===== config.mk =====
export PLATFORM = asap7
export DESIGN_NAME = exu_ctrl
export DESIGN_NICKNAME = d
export VERILOG_FILES = /design/src/rtl/exu_ctrl_pkg.sv /design/src/rtl/exu_timeout_ctr.sv /design/src/rtl/exu_ctrl.sv
export SDC_FILE = /design/constraint.sdc
export NUM_CORES = 1
export LEC_CHECK = 0
export BUFFER_PORTS_ARGS = -buffer_cell BUFx2_ASAP7_75t_R
export CAP_MARGIN = 40
export CORE_AREA = 1.5 1.5 32.2 32.4
export CORNER = BC
export DETAILED_ROUTE_END_ITERATION = 6
export DIE_AREA = 0 0 33.7 33.9
export PLACE_DENSITY = 0.55
export SLEW_MARGIN = 20
export SYNTH_ARGS = -nofsm -noshare
export SYNTH_HDL_FRONTEND = slang
export SYNTH_SLANG_ARGS = --single-unit

===== constraint.sdc =====
# times in ps, capacitances in fF
create_clock -name clk -period 235 [get_ports clk]
set_clock_uncertainty 5 [all_clocks]
set_input_delay 35.25 -clock clk [delete_from_list [all_inputs] [get_ports clk]]
set_output_delay 35.25 -clock clk [all_outputs]
set_load 2 [all_outputs]

===== src/rtl/exu_ctrl_pkg.sv =====
// Shared opcode constants, widths, state encoding and op-class helpers
// for the execute-unit controller.
package exu_ctrl_pkg;

  localparam int ALUOP_WIDTH = 5;
  localparam int BRSEL_WIDTH = 3;

  localparam logic [ALUOP_WIDTH-1:0] OP_ADD  = 5'd0;
  localparam logic [ALUOP_WIDTH-1:0] OP_MUL  = 5'd15;
  localparam logic [ALUOP_WIDTH-1:0] OP_DIV  = 5'd16;
  localparam logic [ALUOP_WIDTH-1:0] OP_DIVU = 5'd17;
  localparam logic [ALUOP_WIDTH-1:0] OP_REM  = 5'd18;
  localparam logic [ALUOP_WIDTH-1:0] OP_REMU = 5'd19;

  typedef enum logic [2:0] {
    IDLE     = 3'd0,
    ALU_WAIT = 3'd1,
    MUL_WAIT = 3'd2,
    DIV_WAIT = 3'd3,
    DONE     = 3'd4,
    DRAIN    = 3'd5
  } exu_state_e;

  typedef enum logic [1:0] {
    UNIT_ALU = 2'd0,
    UNIT_MUL = 2'd1,
    UNIT_DIV = 2'd2
  } exu_unit_e;

  // Which execution unit services an opcode; branches go to the ALU.
  function automatic exu_unit_e op_unit(input logic [ALUOP_WIDTH-1:0] op);
    exu_unit_e u;
    case (op)
      OP_MUL:                          u = UNIT_MUL;
      OP_DIV, OP_DIVU, OP_REM, OP_REMU: u = UNIT_DIV;
      default:                         u = UNIT_ALU;
    endcase
    return u;
  endfunction

  function automatic logic op_div_signed(input logic [ALUOP_WIDTH-1:0] op);
    return (op == OP_DIV) || (op == OP_REM);
  endfunction

  function automatic logic op_is_rem(input logic [ALUOP_WIDTH-1:0] op);
    return (op == OP_REM) || (op == OP_REMU);
  endfunction

endpackage


===== src/rtl/exu_timeout_ctr.sv =====
// Wait-cycle counter for the multi-cycle units. Cleared when an op is
// accepted, counts while enabled and saturates at the limit so that the
// expired flag stays up if the controller lingers (e.g. entering DRAIN).
module exu_timeout_ctr #(
  parameter int TIMEOUT = 200
) (
  input  logic clk,
  input  logic rst,
  input  logic clear,
  input  logic enable,
  output logic expired
);

  localparam logic [7:0] LAST = 8'(TIMEOUT - 1);

  logic [7:0] cnt_q, cnt_d;

  assign expired = (cnt_q == LAST);

  // Next count: clear wins, otherwise count up until the limit.
  always_comb begin
    cnt_d = cnt_q;
    if (clear) begin
      cnt_d = 8'd0;
    end else if (enable && !expired) begin
      cnt_d = cnt_q + 8'd1;
    end else begin
      cnt_d = cnt_q;
    end
  end

  // Counter register with asynchronous active-low reset.
  always_ff @(posedge clk or negedge rst) begin
    if (!rst) begin
      cnt_q <= 8'd0;
    end else begin
      cnt_q <= cnt_d;
    end
  end

endmodule


===== src/rtl/exu_ctrl.sv =====
// Execute-stage controller: accepts one op at a time from decode, launches
// the ALU, multiplier or divider, captures the result and holds it for
// writeback. Flushes abandon the op; a flushed multi-cycle op is drained
// so that its late ok can never complete a newer op.
module exu_ctrl
  import exu_ctrl_pkg::*;
#(
  parameter int MUL_LAT = 3,
  parameter int TIMEOUT = 200
) (
  input  logic                   clk,
  input  logic                   rst,
  input  logic                   issue_valid,
  output logic                   issue_ready,
  input  logic [ALUOP_WIDTH-1:0] issue_op,
  input  logic [BRSEL_WIDTH-1:0] issue_brsel,
  input  logic [63:0]            issue_a,
  input  logic [63:0]            issue_b,
  input  logic [63:0]            issue_pc,
  input  logic [63:0]            issue_imm,
  input  logic                   flush,
  output logic [63:0]            op_a,
  output logic [63:0]            op_b,
  output logic [63:0]            op_pc,
  output logic [63:0]            op_imm,
  output logic [ALUOP_WIDTH-1:0] op_code,
  output logic [BRSEL_WIDTH-1:0] op_brsel,
  output logic                   alu_start,
  output logic                   mul_start,
  output logic                   div_start,
  output logic                   div_signed,
  input  logic                   alu_ok,
  input  logic [63:0]            alu_res,
  input  logic [63:0]            br_res,
  input  logic                   br_redirect,
  input  logic                   mul_ok,
  input  logic [63:0]            mul_res,
  input  logic                   div_ok,
  input  logic [63:0]            div_quot,
  input  logic [63:0]            div_rem,
  output logic                   wb_valid,
  input  logic                   wb_ready,
  output logic [63:0]            wb_data,
  output logic                   wb_redirect,
  output logic [63:0]            wb_target,
  output logic                   wb_err,
  output logic                   busy
);

  // MUL_LAT only documents the expected multiplier latency.
  logic unused_mul_lat;
  assign unused_mul_lat = (MUL_LAT > 0);

  exu_state_e             state_q, state_d;
  logic [63:0]            op_a_q, op_a_d, op_b_q, op_b_d;
  logic [63:0]            op_pc_q, op_pc_d, op_imm_q, op_imm_d;
  logic [ALUOP_WIDTH-1:0] op_code_q, op_code_d;
  logic [BRSEL_WIDTH-1:0] op_brsel_q, op_brsel_d;
  logic                   alu_start_q, alu_start_d, mul_start_q, mul_start_d;
  logic                   div_start_q, div_start_d, div_signed_q, div_signed_d;
  logic [63:0]            wb_data_q, wb_data_d, wb_target_q, wb_target_d;
  logic                   wb_redirect_q, wb_redirect_d, wb_err_q, wb_err_d;

  logic accept, pending_ok, ctr_en, ctr_expired;

  assign issue_ready = (state_q == IDLE) && !flush;
  assign accept      = issue_valid && issue_ready;
  assign busy        = (state_q != IDLE);
  assign wb_valid    = (state_q == DONE) && !flush;
  assign ctr_en      = (state_q == MUL_WAIT) || (state_q == DIV_WAIT) || (state_q == DRAIN);
  assign pending_ok  = (op_unit(op_code_q) == UNIT_MUL) ? mul_ok : div_ok;

  exu_timeout_ctr #(.TIMEOUT(TIMEOUT)) u_timeout (
    .clk     (clk),
    .rst     (rst),
    .clear   (accept),
    .enable  (ctr_en),
    .expired (ctr_expired)
  );

  // Next state, operand latching, start pulses and result capture.
  always_comb begin
    state_d       = state_q;
    op_a_d        = op_a_q;
    op_b_d        = op_b_q;
    op_pc_d       = op_pc_q;
    op_imm_d      = op_imm_q;
    op_code_d     = op_code_q;
    op_brsel_d    = op_brsel_q;
    div_signed_d  = div_signed_q;
    alu_start_d   = 1'b0;
    mul_start_d   = 1'b0;
    div_start_d   = 1'b0;
    wb_data_d     = wb_data_q;
    wb_target_d   = wb_target_q;
    wb_redirect_d = wb_redirect_q;
    wb_err_d      = wb_err_q;
    case (state_q)
      IDLE: begin
        if (accept) begin
          op_a_d       = issue_a;
          op_b_d       = issue_b;
          op_pc_d      = issue_pc;
          op_imm_d     = issue_imm;
          op_code_d    = issue_op;
          op_brsel_d   = issue_brsel;
          div_signed_d = op_div_signed(issue_op);
          case (op_unit(issue_op))
            UNIT_MUL: begin
              state_d     = MUL_WAIT;
              mul_start_d = 1'b1;
            end
            UNIT_DIV: begin
              state_d     = DIV_WAIT;
              div_start_d = 1'b1;
            end
            default: begin
              state_d     = ALU_WAIT;
              alu_start_d = 1'b1;
            end
          endcase
        end else begin
          state_d = IDLE;
        end
      end
      ALU_WAIT: begin
        if (flush) begin
          state_d = IDLE;
        end else if (alu_ok) begin
          state_d       = DONE;
          wb_data_d     = alu_res;
          wb_target_d   = br_res;
          wb_redirect_d = br_redirect && (op_brsel_q != {BRSEL_WIDTH{1'b0}});
          wb_err_d      = 1'b0;
        end else begin
          state_d = ALU_WAIT;
        end
      end
      MUL_WAIT, DIV_WAIT: begin
        if (flush) begin
          state_d = pending_ok ? IDLE : DRAIN;
        end else if (pending_ok) begin
          state_d       = DONE;
          wb_target_d   = br_res;
          wb_redirect_d = 1'b0;
          wb_err_d      = 1'b0;
          if (state_q == MUL_WAIT) begin
            wb_data_d = mul_res;
          end else if (op_is_rem(op_code_q)) begin
            wb_data_d = div_rem;
          end else begin
            wb_data_d = div_quot;
          end
        end else if (ctr_expired) begin
          state_d       = DONE;
          wb_data_d     = 64'd0;
          wb_target_d   = 64'd0;
          wb_redirect_d = 1'b0;
          wb_err_d      = 1'b1;
        end else begin
          state_d = state_q;
        end
      end
      DONE: begin
        if (flush) begin
          state_d = IDLE;
        end else if (wb_ready) begin
          state_d = IDLE;
        end else begin
          state_d = DONE;
        end
      end
      DRAIN: begin
        if (pending_ok || ctr_expired) begin
          state_d = IDLE;
        end else begin
          state_d = DRAIN;
        end
      end
      default: begin
        state_d = IDLE;
      end
    endcase
  end

  // Controller state and output registers, asynchronous active-low reset.
  always_ff @(posedge clk or negedge rst) begin
    if (!rst) begin
      state_q       <= IDLE;
      op_a_q        <= 64'd0;
      op_b_q        <= 64'd0;
      op_pc_q       <= 64'd0;
      op_imm_q      <= 64'd0;
      op_code_q     <= {ALUOP_WIDTH{1'b0}};
      op_brsel_q    <= {BRSEL_WIDTH{1'b0}};
      alu_start_q   <= 1'b0;
      mul_start_q   <= 1'b0;
      div_start_q   <= 1'b0;
      div_signed_q  <= 1'b0;
      wb_data_q     <= 64'd0;
      wb_target_q   <= 64'd0;
      wb_redirect_q <= 1'b0;
      wb_err_q      <= 1'b0;
    end else begin
      state_q       <= state_d;
      op_a_q        <= op_a_d;
      op_b_q        <= op_b_d;
      op_pc_q       <= op_pc_d;
      op_imm_q      <= op_imm_d;
      op_code_q     <= op_code_d;
      op_brsel_q    <= op_brsel_d;
      alu_start_q   <= alu_start_d;
      mul_start_q   <= mul_start_d;
      div_start_q   <= div_start_d;
      div_signed_q  <= div_signed_d;
      wb_data_q     <= wb_data_d;
      wb_target_q   <= wb_target_d;
      wb_redirect_q <= wb_redirect_d;
      wb_err_q      <= wb_err_d;
    end
  end

  assign op_a        = op_a_q;
  assign op_b        = op_b_q;
  assign op_pc       = op_pc_q;
  assign op_imm      = op_imm_q;
  assign op_code     = op_code_q;
  assign op_brsel    = op_brsel_q;
  assign alu_start   = alu_start_q;
  assign mul_start   = mul_start_q;
  assign div_start   = div_start_q;
  assign div_signed  = div_signed_q;
  assign wb_data     = wb_data_q;
  assign wb_target   = wb_target_q;
  assign wb_redirect = wb_redirect_q;
  assign wb_err      = wb_err_q;

endmodule


==> impl_results.md, run 1 <==
- Outcome: finished with violations
- Failing checks: negative setup slack
- Clock buffer depth: 3
- Final Hold Fails: 0
- Gr usage total: between 10% and 20%
- Final min period: about 240 ps
- Vias in the first global route: 26950
- Grt ovf: 0
- FF-to-FF End: wb_data[30]
- Crit-path most repeated cell: BUFx6f
- Maxcap violations: 0
- DRT iter0 DRCs: 805
- Synth unique cells: 32
- Die height: 33.90 um
- Antenna cells: 0
- Drt first pass iters: 5
- Synth Warn #: 1
- Sink Count: 409
- Ys async rst share: 100.0%
- Fmax: 4209 MHz
- Ratio of cells with drive above 1 in the final layout: about 57%
- Cell Chain, Critical Path: BUFx3 > BUFx6f > BUFx6f > NAND2x2 > BUFx12 > AO221x1 > AO21x1 > BUFx2 > AO32x1
- RR Startpoint: state_q[2]
- Final Cycle Share: 101.1%
- Post-route ant nets: 0
- Hold path startpoint: issue_op[0]
- Critical Path AT: 292 ps
- Via density: 6.657
- Mean Syn Cell Area: 0.1424 um^2
- Dpl cell area: 383.1 um^2
- Slew Viols, Final: 0
- Final Cell Area: 510.7 um^2
- Reg clk slew, reported paths: around 14 ps
- Core area: approximately 940 um^2
- Die area: 1142 um^2
- Worst-path fanout max: 67
- Drt total wl: 13.16 mm
- Hold WC Path Type: input pin to flip-flop
- RD Place Congestion: between 0.6 and 0.7
- Number of I/O port buffers: 993
- Crit. End Element: flip-flop
- TritonCTS buffer count: 24
- Die span in x: approximately 34 um
- CP Data Required Time: 289 ps
- Worst slew pin tran: around 170 ps
- Yosys reg bits: a little over 400
- Worst hold path depth: 4
- Leakage power: about 260 nW
- DRC: 0
- Nets: 5488
- Worst IR Drop VDD: 8.353 mV
- Slowest stage cell, crit path: DFFASRHQNx1
- Mapped Cells: ~2000
- P&R area growth vs syn: 79.45%
- Num rows: 114
- Largest net degree at the start of global routing: 68
- Commonest non-fill, non-tap cell in the layout: BUFx2
- Root Driver: BUFx8
- Seq/Total Area, Yosys: 54.48%
- Worst skew pair latency: roughly 74 ps
- Setup TNS: -5.140 ps
- Hold slack final: 3.740 ps
- Setup violators final: 3
- Fillers: 4665
- CP startpoint kind: flip-flop
- R2R cell count: 9
- CP Class: flip-flop to flip-flop
- CTS tree: built
- Mapped cell area: 284.6 um^2
- PnR worst setup slack: -2.579 ps
- Most frequent cells in the layout: BUFx2, INVx1, DFFASRHQNx1, TIEHIx1, AO21x1
- Power density of the placed cells: 21920 nW/um^2
- Top FF cell, synth: DFFASRHQNx1
- Number of H-tree branching levels: 1
- Max_slew headroom: 47.80%
- Num ports: roughly 1000
- CP peak stage delay: 43 ps
- RSZ-0062 raised after global routing: yes
- Post-detail-place hpwl: between 9 and 10 mm
- Reg2Reg Setup Slack: -3 ps
- Wire per inst: 2.530 um
- Initial Utilization: 30.14%
- Via count: 34610
- First-pass GRT wire length: 17.14 mm
- Worst Hold Path EP: mul_start
how the worst max path moves through the flow:
stage	startpoint	to	slack (ps)	depth (start not counted)
3_5_place_dp	op_code[3]	wb_data[17]	9	7
5_1_grt	state_q[2]	issue_ready	-9	4
6_report	state_q[2]	wb_data[30]	-3	9
3_3_place_gp	op_code[2]	wb_target[23]	9	8
2_1_floorplan	op_code[3]	wb_data[55]	16	7
4_1_cts	state_q[2]	issue_ready	-1	4
sequential cells by signal, indices dropped and copies added, names as in the netlist:
name,cells
div_signed,1
op_b,64
op_pc,64
wb_redirect,1
mul_start,1
alu_start,1
op_a,64
op_imm,64
op_brsel,3
state_q,3
div_start,1
wb_data,64
wb_err,1
u_timeout.cnt_q,8
op_code,5
wb_target,64
power by group:
group	switching, W	leakage, nW	internal [W]
Sequential	0.000291	46.2	0.00362
Combinational	0.00258	206	0.00254
Clock	0.00104	9.88	0.00112
Total	0.00391	262	0.00728
critical path, delay by kind of cell (launching register included):
family | cells | cell delay, ps
DFF | 1 | 43
and+or+nand+nor | 1 | 10
AOI/OAI and AO/OA | 3 | 62
buffers and inverters | 5 | 82
layout make-up:
cell class,count,area (um^2),share of cell area (%)
Clock buffer,33,8.923,1.747
Clock inverter,11,1.808,0.3540
Inverter,412,18.08,3.540
Multi-Input combinational cell,993,97.93,19.18
Sequential cell,409,155.0,30.36
Tap cell,286,8.340,1.633
Tie cell,409,17.89,3.503
Timing Repair Buffer,2646,202.7,39.68
what timing repair did:
item,CTS,global route
hold endpoints to repair,469,238
gates cloned,1,8
hold buffers,735,788
setup endpoints to repair,2,242
setup buffers,10,14
resized for setup,10,65
pin swaps,3,18
cells by family after synthesis:
kind of cell | after synthesis | share of synthesized area [%]
AOI/OAI and AO/OA | 602 | 21.94
buffers and inverters | 596 | 11.20
DFF | 409 | 54.48
and+or+nand+nor | 386 | 12.08
xor gates and xnor gates | 5 | 0.2818
other | 1 | 0.01537
metrics by stage:
step / cells / total power, W / utilization, % / setup slack (ps)
2_1_floorplan: 2407 / 0.006373 / - / 15.75
3_3_place_gp: 3610 / 0.008214 / 40.55 / 9.347
3_5_place_dp: 3611 / 0.008223 / 40.58 / 8.993
4_1_cts: 4399 / 0.01081 / 47.52 / -0.9810
5_1_grt: 5199 / 0.01152 / 54.09 / -8.565
6_report: 5199 / 0.01119 / 54.09 / -2.579
cells in the mapped netlist, types with 2 or more instances:
| master | n | share of area [%] |
|---|---|---|
| NOR2x1 | 6 | 0.18 |
| AO221x1 | 63 | 3.2 |
| AO21x1 | 333 | 10 |
| NAND2x1 | 9 | 0.28 |
| DFFASRHQNx1 | 409 | 54 |
| AND5x1 | 2 | 0.082 |
| OR5x1 | 3 | 0.12 |
| BUFx3 | 14 | 0.43 |
| AO32x1 | 128 | 5.2 |
| AOI22x1 | 2 | 0.10 |
| OR3x1 | 70 | 2.2 |
| BUFx2 | 167 | 4.3 |
| AND3x1 | 269 | 8.3 |
| INVx1 | 411 | 6.3 |
| XNOR2x2 | 4 | 0.23 |
| BUFx6f | 3 | 0.15 |
| OR4x1 | 4 | 0.14 |
| AND2x2 | 9 | 0.28 |
| OA21x2 | 5 | 0.18 |
| AND4x1 | 7 | 0.25 |
| OA211x2 | 66 | 2.7 |
| NOR3x1 | 4 | 0.23 |
| OR2x2 | 2 | 0.061 |
layer usage:
layer / global-route usage, % / routed length [um] / vias up
M1: - / - / 12230
M2: 25.15 / 4030 / 18140
M3: 22.39 / 5987 / 3535
M4: 7.237 / 2245 / 689
M5: 5.278 / 889 / 6
M6: 0 / 4 / 0
M7: 0 / 0 / -
(Power assumes the default switching activity.)
==> run 2, diff against run 1 <==
--- a/config.mk
+++ b/config.mk
@@ -5,12 +5,13 @@
 export SDC_FILE = /design/constraint.sdc
 export NUM_CORES = 1
 export LEC_CHECK = 0
-export BUFFER_PORTS_ARGS = -buffer_cell BUFx2_ASAP7_75t_R
+export BUFFER_PORTS_ARGS = -buffer_cell BUFx4_ASAP7_75t_R
 export CAP_MARGIN = 40
 export CORE_AREA = 1.5 1.5 32.2 32.4
 export CORNER = BC
 export DETAILED_ROUTE_END_ITERATION = 6
 export DIE_AREA = 0 0 33.7 33.9
+export GPL_TIMING_DRIVEN = 0
 export PLACE_DENSITY = 0.55
 export SLEW_MARGIN = 20
 export SYNTH_ARGS = -nofsm -noshare
==> impl_results.md, run 2 (synthesis gave the netlist of run 1 again) <==
- Final Hold Fails: 0 (unchanged)
- Crit. End Element: flip-flop (unchanged)
- FF-to-FF End: wb_target[59] (was wb_data[30])
- CP Class: flip-flop to flip-flop (unchanged)
- Slew Viols, Final: 0 (unchanged)
- Worst hold path depth: 5 (was 4)
- Register area: 155.0 um^2 (unchanged)
- CP Data Required Time: 286 ps (was 289 ps)
- Post-detail-place hpwl: 10.51 mm (was 9.132 mm)
- PnR worst setup slack: -10.65 ps (was -2.579 ps)
- Cell family with the largest share of critical-path delay: simple AND/OR/NAND/NOR gates (was buffers and inverters)
- Hold WC Path Type: input pin to flip-flop (unchanged)
- Critical Path AT: 297 ps (was 292 ps)
- Final min period: 245.7 ps (was 237.6 ps)
- Clk pwr share: 18.8% (was 19.3%)
- Num rows: 114 (unchanged)
- Reg2Reg Setup Slack: -11 ps (was -3 ps)
- Layout Cells excl Fill: 4919 (was 5199)
- Leakage power: 273.3 nW (was 262.2 nW)
- Worst IR Drop VDD: 7.512 mV (was 8.353 mV)
- Power density of the placed cells: 22640 nW/um^2 (was 21920 nW/um^2)
- Vias in the first global route: 27630 (was 26950)
- Via density: 6.750 (was 6.657)
- DRC: 0 (unchanged)
- Maxcap violations: 0 (unchanged)
- Failing checks: negative setup slack (unchanged)
- Die span in x: 33.70 um (unchanged)
- R2R cell count: 8 (was 9)
- Drt first pass iters: 4 (was 5)
- Number of I/O port buffers: 991 (was 993)
- Root Driver: BUFx8 (unchanged)
- Setup TNS: -784.7 ps (was -5.140 ps)
- First-pass GRT wire length: 18.57 mm (was 17.14 mm)
- Worst Hold Path EP: op_imm[60] (was mul_start)
- Fillers: 4920 (was 4665)
- Initial Utilization: 30.14% (unchanged)
- Core area: 944.1 um^2 (unchanged)
- Inst Count DP: 3688 (was 3611)
- Bufs and invs on worst path: 3 (was 5)
- Worst-path fanout max: 5 (was 67)
- Commonest non-fill, non-tap cell in the layout: BUFx2 (unchanged)
- Nets: 5210 (was 5488)
- Clock buffer depth: 3 (unchanged)
- Combinational power share: 47.7% (was 45.8%)
- Outcome: finished with violations (unchanged)
- Final Cycle Share: 104.5% (was 101.1%)
- DRT iter0 DRCs: 834 (was 805)
- Number of H-tree branching levels: 1 (unchanged)
- Post-route ant nets: 0 (unchanged)
- Int Pwr: 0.007844 W (was 0.007284 W)
- Sequential Power Share: 33.5% (was 35.0%)
- Sw power: 0.003817 W (was 0.003909 W)
- Fmax: 4071 MHz (was 4209 MHz)
- Drt total wl: 13.77 mm (was 13.16 mm)
- Worst slew pin tran: 301.7 ps (was 167.1 ps)
- RR Startpoint: op_code[3] (was state_q[2])
- Critical path depth in cells: 8 (was 9)
- Hold path startpoint: issue_imm[60] (was issue_op[0])
- Reg clk slew, reported paths: 17 ps (was 14 ps)
- Largest net degree at the start of global routing: 102 (was 68)
- Slowest stage cell, crit path: DFFASRHQNx1 (unchanged)
- Crit-path most repeated cell: BUFx6f (unchanged)
- Setup violators final: 143 (was 3)
- Via count: 33200 (was 34610)
- TritonCTS buffer count: 24 (unchanged)
- Die area: 1142 um^2 (unchanged)
- RD Place Congestion: 0.6227 (was 0.6093)
- P&R area growth vs syn: 81.01% (was 79.45%)
- Gr usage total: 13.40% (was 12.10%)
- Num ports: 994 (unchanged)
- Antenna cells: 0 (unchanged)
- CTS tree: built (unchanged)
- Area of the multi-input gates: 97.69 um^2 (was 97.93 um^2)
- Grt ovf: 0 (unchanged)
- Switching share of power: 32.73% (was 34.92%)
- Wire per inst: 2.800 um (was 2.530 um)
- Die height: 33.90 um (unchanged)
- Sink Count: 409 (unchanged)
- Ratio of cells with drive above 1 in the final layout: 54.03% (was 56.71%)
- Worst skew pair latency: 79 ps (was 74 ps)
- CP startpoint kind: flip-flop (unchanged)
- CP peak stage delay: 47 ps (was 43 ps)
- RSZ-0062 raised after global routing: yes (unchanged)
- Cell Chain, Critical Path: OR4x1 > OA21x2 > OR3x2 > OAI21x1 > BUFx6f > BUFx6f > BUFx12f > AO32x1 (was BUFx3 > BUFx6f > BUFx6f > NAND2x2 > BUFx12 > AO221x1 > AO21x1 > BUFx2 > AO32x1)
- Most frequent cells in the layout: BUFx2, BUFx4, INVx1, DFFASRHQNx1, TIEHIx1 (was BUFx2, INVx1, DFFASRHQNx1, TIEHIx1, AO21x1)
- Max_slew headroom: 5.725% (was 47.80%)
-- run 2: final cells by class --
class	count	share of cell area [%]
Tap cell	286	1.619
Clock buffer	38	1.913
Inverter	412	3.507
Clock inverter	4	0.1160
Sequential cell	409	30.10
Buffer	181	3.116
Tie cell	409	3.473
Multi-Input combinational cell	993	18.96
Timing Repair Buffer	2187	37.19
-- run 2: worst max-delay path by stage --
stage                    endpoint        from
finish              wb_target[59]  op_code[3]
global route        wb_target[58]  op_code[3]
CTS                 wb_target[31]  op_code[3]
detailed placement     wb_data[9]  op_code[3]
global placement        op_imm[7]         rst
floorplan             wb_data[55]  op_code[3]
-- run 2: power groups by stage --
stage | registers, W | clock network (W) | logic [W]
finish | 0.00391 | 0.00219 | 0.00556
global route | 0.00395 | 0.00228 | 0.00578
global placement | 0.00398 | 0 | 0.00503
floorplan | 0.00393 | 0 | 0.00244
detailed placement | 0.00396 | 0 | 0.00504
CTS | 0.00391 | 0.00221 | 0.00539
-- run 2: worst register-to-register path: cells and delay by family, from the launching register on --
| family | cells | stage delay, ps |
|---|---|---|
| AOI/OAI and AO/OA | 3 | 57 |
| buffers and inverters | 3 | 54 |
| DFF | 1 | 47 |
| and+or+nand+nor | 2 | 64 |
-- run 2: per-layer routing --
layer	wire, um	GRT usage, %	up-vias
M1	-	-	11680
M2	4475	28.28	17820
M3	6087	24.64	3038
M4	2235	7.788	661
M5	971	5.765	4
M6	2	0	0
M7	0	0	-
-- run 2: metrics by stage --
stage | setup slack [ps] | power (W) | utilization, % | cell area, um^2 | hold slack (ps)
floorplan | 15.75 | 0.006373 | - | 302.4 | 13.35
global placement | -147.0 | 0.009015 | 43.63 | 411.9 | 35.38
detailed placement | -21.48 | 0.009005 | 43.78 | 413.3 | 31.83
CTS | -5.517 | 0.01151 | 51.13 | 482.7 | -19.00
global route | -10.87 | 0.01201 | 54.56 | 515.1 | -0.3807
finish | -10.65 | 0.01166 | 54.56 | 515.1 | 1.443
-- run 2: timing repair --
action                                  CTS  global route
gates resized for setup                  58            28
setup buffers                            16             0
hold endpoints to repair                560           220
hold buffers                            752           413
gates cloned                              6             1
pin swaps                                16            12
endpoints found under the setup margin  160           279
==> run 3, diff against run 2 <==
--- a/config.mk
+++ b/config.mk
@@ -11,8 +11,7 @@
 export CORNER = BC
 export DETAILED_ROUTE_END_ITERATION = 6
 export DIE_AREA = 0 0 33.7 33.9
-export GPL_TIMING_DRIVEN = 0
-export PLACE_DENSITY = 0.55
+export GPL_TIMING_DRIVEN = 1
 export SLEW_MARGIN = 20
 export SYNTH_ARGS = -nofsm -noshare
 export SYNTH_HDL_FRONTEND = slang
==> impl_results.md, run 3 (synthesis gave the netlist of run 1 again) <==
- Outcome: finished with violations (unchanged)
- Failing checks: negative setup slack (unchanged)
- Vias in the first global route: 27210 (was 27630)
- CP startpoint kind: flip-flop (unchanged)
- Switching share of power: 32.66% (was 32.73%)
- Fmax: 4066 MHz (was 4071 MHz)
- TritonCTS buffer count: 24 (unchanged)
- Hold slack final: 2.536 ps (was 1.443 ps)
- CP Class: flip-flop to flip-flop (unchanged)
- Combinational power share: 48.0% (was 47.7%)
- Number of I/O port buffers: 993 (was 991)
- RSZ-0062 raised after global routing: yes (unchanged)
- Setup TNS: -402.6 ps (was -784.7 ps)
- Leakage power: 279.5 nW (was 273.3 nW)
- Ratio of cells with drive above 1 in the final layout: 54.34% (was 54.03%)
- Hold WC Path Type: input pin to flip-flop (unchanged)
- DRC: 0 (unchanged)
- RR Startpoint: state_q[1] (was op_code[3])
- Critical Path AT: 299 ps (was 297 ps)
- Via density: 6.798 (was 6.750)
- Fillers: 4363 (was 4920)
- CP Data Required Time: 288 ps (was 286 ps)
- Grt ovf: 0 (unchanged)
- Sw power: 0.003804 W (was 0.003817 W)
- Post-route ant nets: 0 (unchanged)
- Crit. End Element: flip-flop (unchanged)
- Num rows: 114 (unchanged)
- Worst slew pin tran: 149.4 ps (was 301.7 ps)
- CP peak stage delay: 48 ps (was 47 ps)
- Via count: 33610 (was 33200)
- Core area: 944.1 um^2 (unchanged)
- Gr usage total: 12.28% (was 13.40%)
- Commonest non-fill, non-tap cell in the layout: BUFx2 (unchanged)
- Num ports: 994 (unchanged)
- Most frequent cells in the layout: BUFx2, BUFx4, INVx1, DFFASRHQNx1, TIEHIx1 (unchanged)
- Int Pwr: 0.007843 W (was 0.007844 W)
- CTS tree: built (unchanged)
- Antenna cells: 0 (unchanged)
- CP Capture Point: wb_target[36] (was wb_target[59])
- M3 routed WL: 5.977 mm (was 6.087 mm)
- Post-layout util: 55.08% (was 54.56%)
- Largest net degree at the start of global routing: 68 (was 102)
- Wire per inst: 2.679 um (was 2.800 um)
- DRT M2 WL: 3.928 mm (was 4.475 mm)
- Worst IR Drop VDD: 7.579 mV (was 7.512 mV)
- First-pass GRT wire length: 17.35 mm (was 18.57 mm)
- R2R cell count: 9 (was 8)
- Die area: 1142 um^2 (unchanged)
- DR top layer: M6 (unchanged)
- Worst-path fanout max: 17 (was 5)
- Initial Utilization: 30.14% (unchanged)
- Slowest stage cell, crit path: DFFASRHQNx1 (unchanged)
- Maxcap violations: 0 (unchanged)
- Sequential Power Share: 33.6% (was 33.5%)
- Setup violators final: 98 (was 143)
- Final Hold Fails: 0 (unchanged)
- Root Driver: BUFx8 (unchanged)
- Worst skew pair latency: 79 ps (about the same)
- Drt total wl: 13.25 mm (was 13.77 mm)
- Worst Setup SP: state_q[1] (was op_code[3])
- Final min period: 246.0 ps (was 245.7 ps)
- Cell Chain, Critical Path: BUFx6f > BUFx6f > INVx5 > NAND2x2 > OR3x2 > OAI21x1 > BUFx6f > BUFx6f > AO32x1 (was OR4x1 > OA21x2 > OR3x2 > OAI21x1 > BUFx6f > BUFx6f > BUFx12f > AO32x1)
- Die height: 33.90 um (unchanged)
- Max_slew headroom: 53.32% (was 5.725%)
- Layout Cells excl Fill: 4944 (was 4919)
- Clk pwr share: 18.4% (was 18.8%)
- Reg clk slew, reported paths: 13 ps (was 17 ps)
- Final Cycle Share: 104.7% (was 104.5%)
- Drt first pass iters: 6 (was 4)
- Die span in x: 33.70 um (unchanged)
- P&R area growth vs syn: 82.73% (was 81.01%)
- Sink Count: 409 (unchanged)
- Crit-path most repeated cell: BUFx6f (unchanged)
- Clock buffer depth: 3 (unchanged)
- Slew Viols, Final: 0 (unchanged)
- FF-to-FF End: wb_target[36] (was wb_target[59])
- Reg2Reg Setup Slack: -11 ps (about the same)
- Post-detail-place hpwl: 9.137 mm (was 10.51 mm)
- Power density of the placed cells: 22400 nW/um^2 (was 22640 nW/um^2)
- PnR worst setup slack: -10.95 ps (was -10.65 ps)
- Wire length on M4: 2.445 mm (was 2.235 mm)
- DRT iter0 DRCs: 853 (was 834)
- Nets: 5235 (was 5210)
- Number of H-tree branching levels: 1 (unchanged)
- Inst Count DP: 3602 (was 3688)
- DP Worst Slack: 6.095 ps (was -21.48 ps)
- RD Place Congestion: 0.6290 (was 0.6227)
==> run 3: cell types whose count changed in the layout (fill, tap and decap cells not counted), sizes merged <==
cell	previous run	this run
BUF	2406	2429
CKINVDC	1	3
==> run 3: worst min path at each step <==
stage / startpoint / end / slack (ps) / depth (start not counted)
5_1_grt: div_quot[20] / wb_data[20] / 0.02 / 4
6_report: div_quot[9] / wb_data[9] / 3 / 4
3_3_place_gp: rst / op_b[46] / 35 / 1
2_1_floorplan: rst / alu_start / 13 / 0
3_5_place_dp: rst / op_a[34] / 36 / 1
4_1_cts: mul_res[57] / wb_data[57] / -22 / 3
==> run 3: power by group through the flow <==
stage / Sequential (W) / Clock [W] / Combinational (W)
after detailed placement: 0.00397 / 0 / 0.00495
final: 0.00391 / 0.00214 / 0.00559
after global placement: 0.00396 / 0 / 0.00495
after floorplan: 0.00393 / 0 / 0.00244
after CTS: 0.00391 / 0.00217 / 0.00528
after global routing: 0.00395 / 0.00224 / 0.00579
==> run 3: routing by layer <==
layer / track usage, % / vias to the layer above
M1: - / 11730
M2: 25.76 / 17500
M3: 22.98 / 3675
M4: 7.466 / 693
M5: 4.638 / 12
M6: 0 / 0
M7: 0 / -
==> run 3: area by class of cell <==
type                            instances  area, um^2  share of cell area (%)
Sequential cell                       409       155.0                   29.81
Timing Repair Buffer                 2393       212.1                   40.78
Tie cell                              409       17.89                   3.440
Inverter                              412       18.17                   3.493
Clock inverter                          6       1.254                  0.2411
Tap cell                              286       8.340                   1.604
Clock buffer                           36       9.404                   1.808
Multi-Input combinational cell        993       97.88                   18.82
==> run 3: per-stage QoR <==
stage	cell area (um^2)	total power (W)
detailed placement	409.5	0.008922
CTS	475.8	0.01136
floorplan	302.4	0.006373
global route	520.0	0.01198
global placement	409.5	0.008908
finish	520.0	0.01165
==> run 3: critical path: cells and delay by family, from the launching register on <==
family          cells  cell delay [ps]
simple gates        2               39
flops               1               48
buf+inv             5               79
compound gates      2               46
==> run 3: timing repair <==
item,in CTS,in global routing
pin swaps,3,71
resized for setup,22,83
hold buffers,734,524
hold endpoints to repair,523,227
setup endpoints to repair,8,191
setup buffers,14,14
gates cloned,3,16
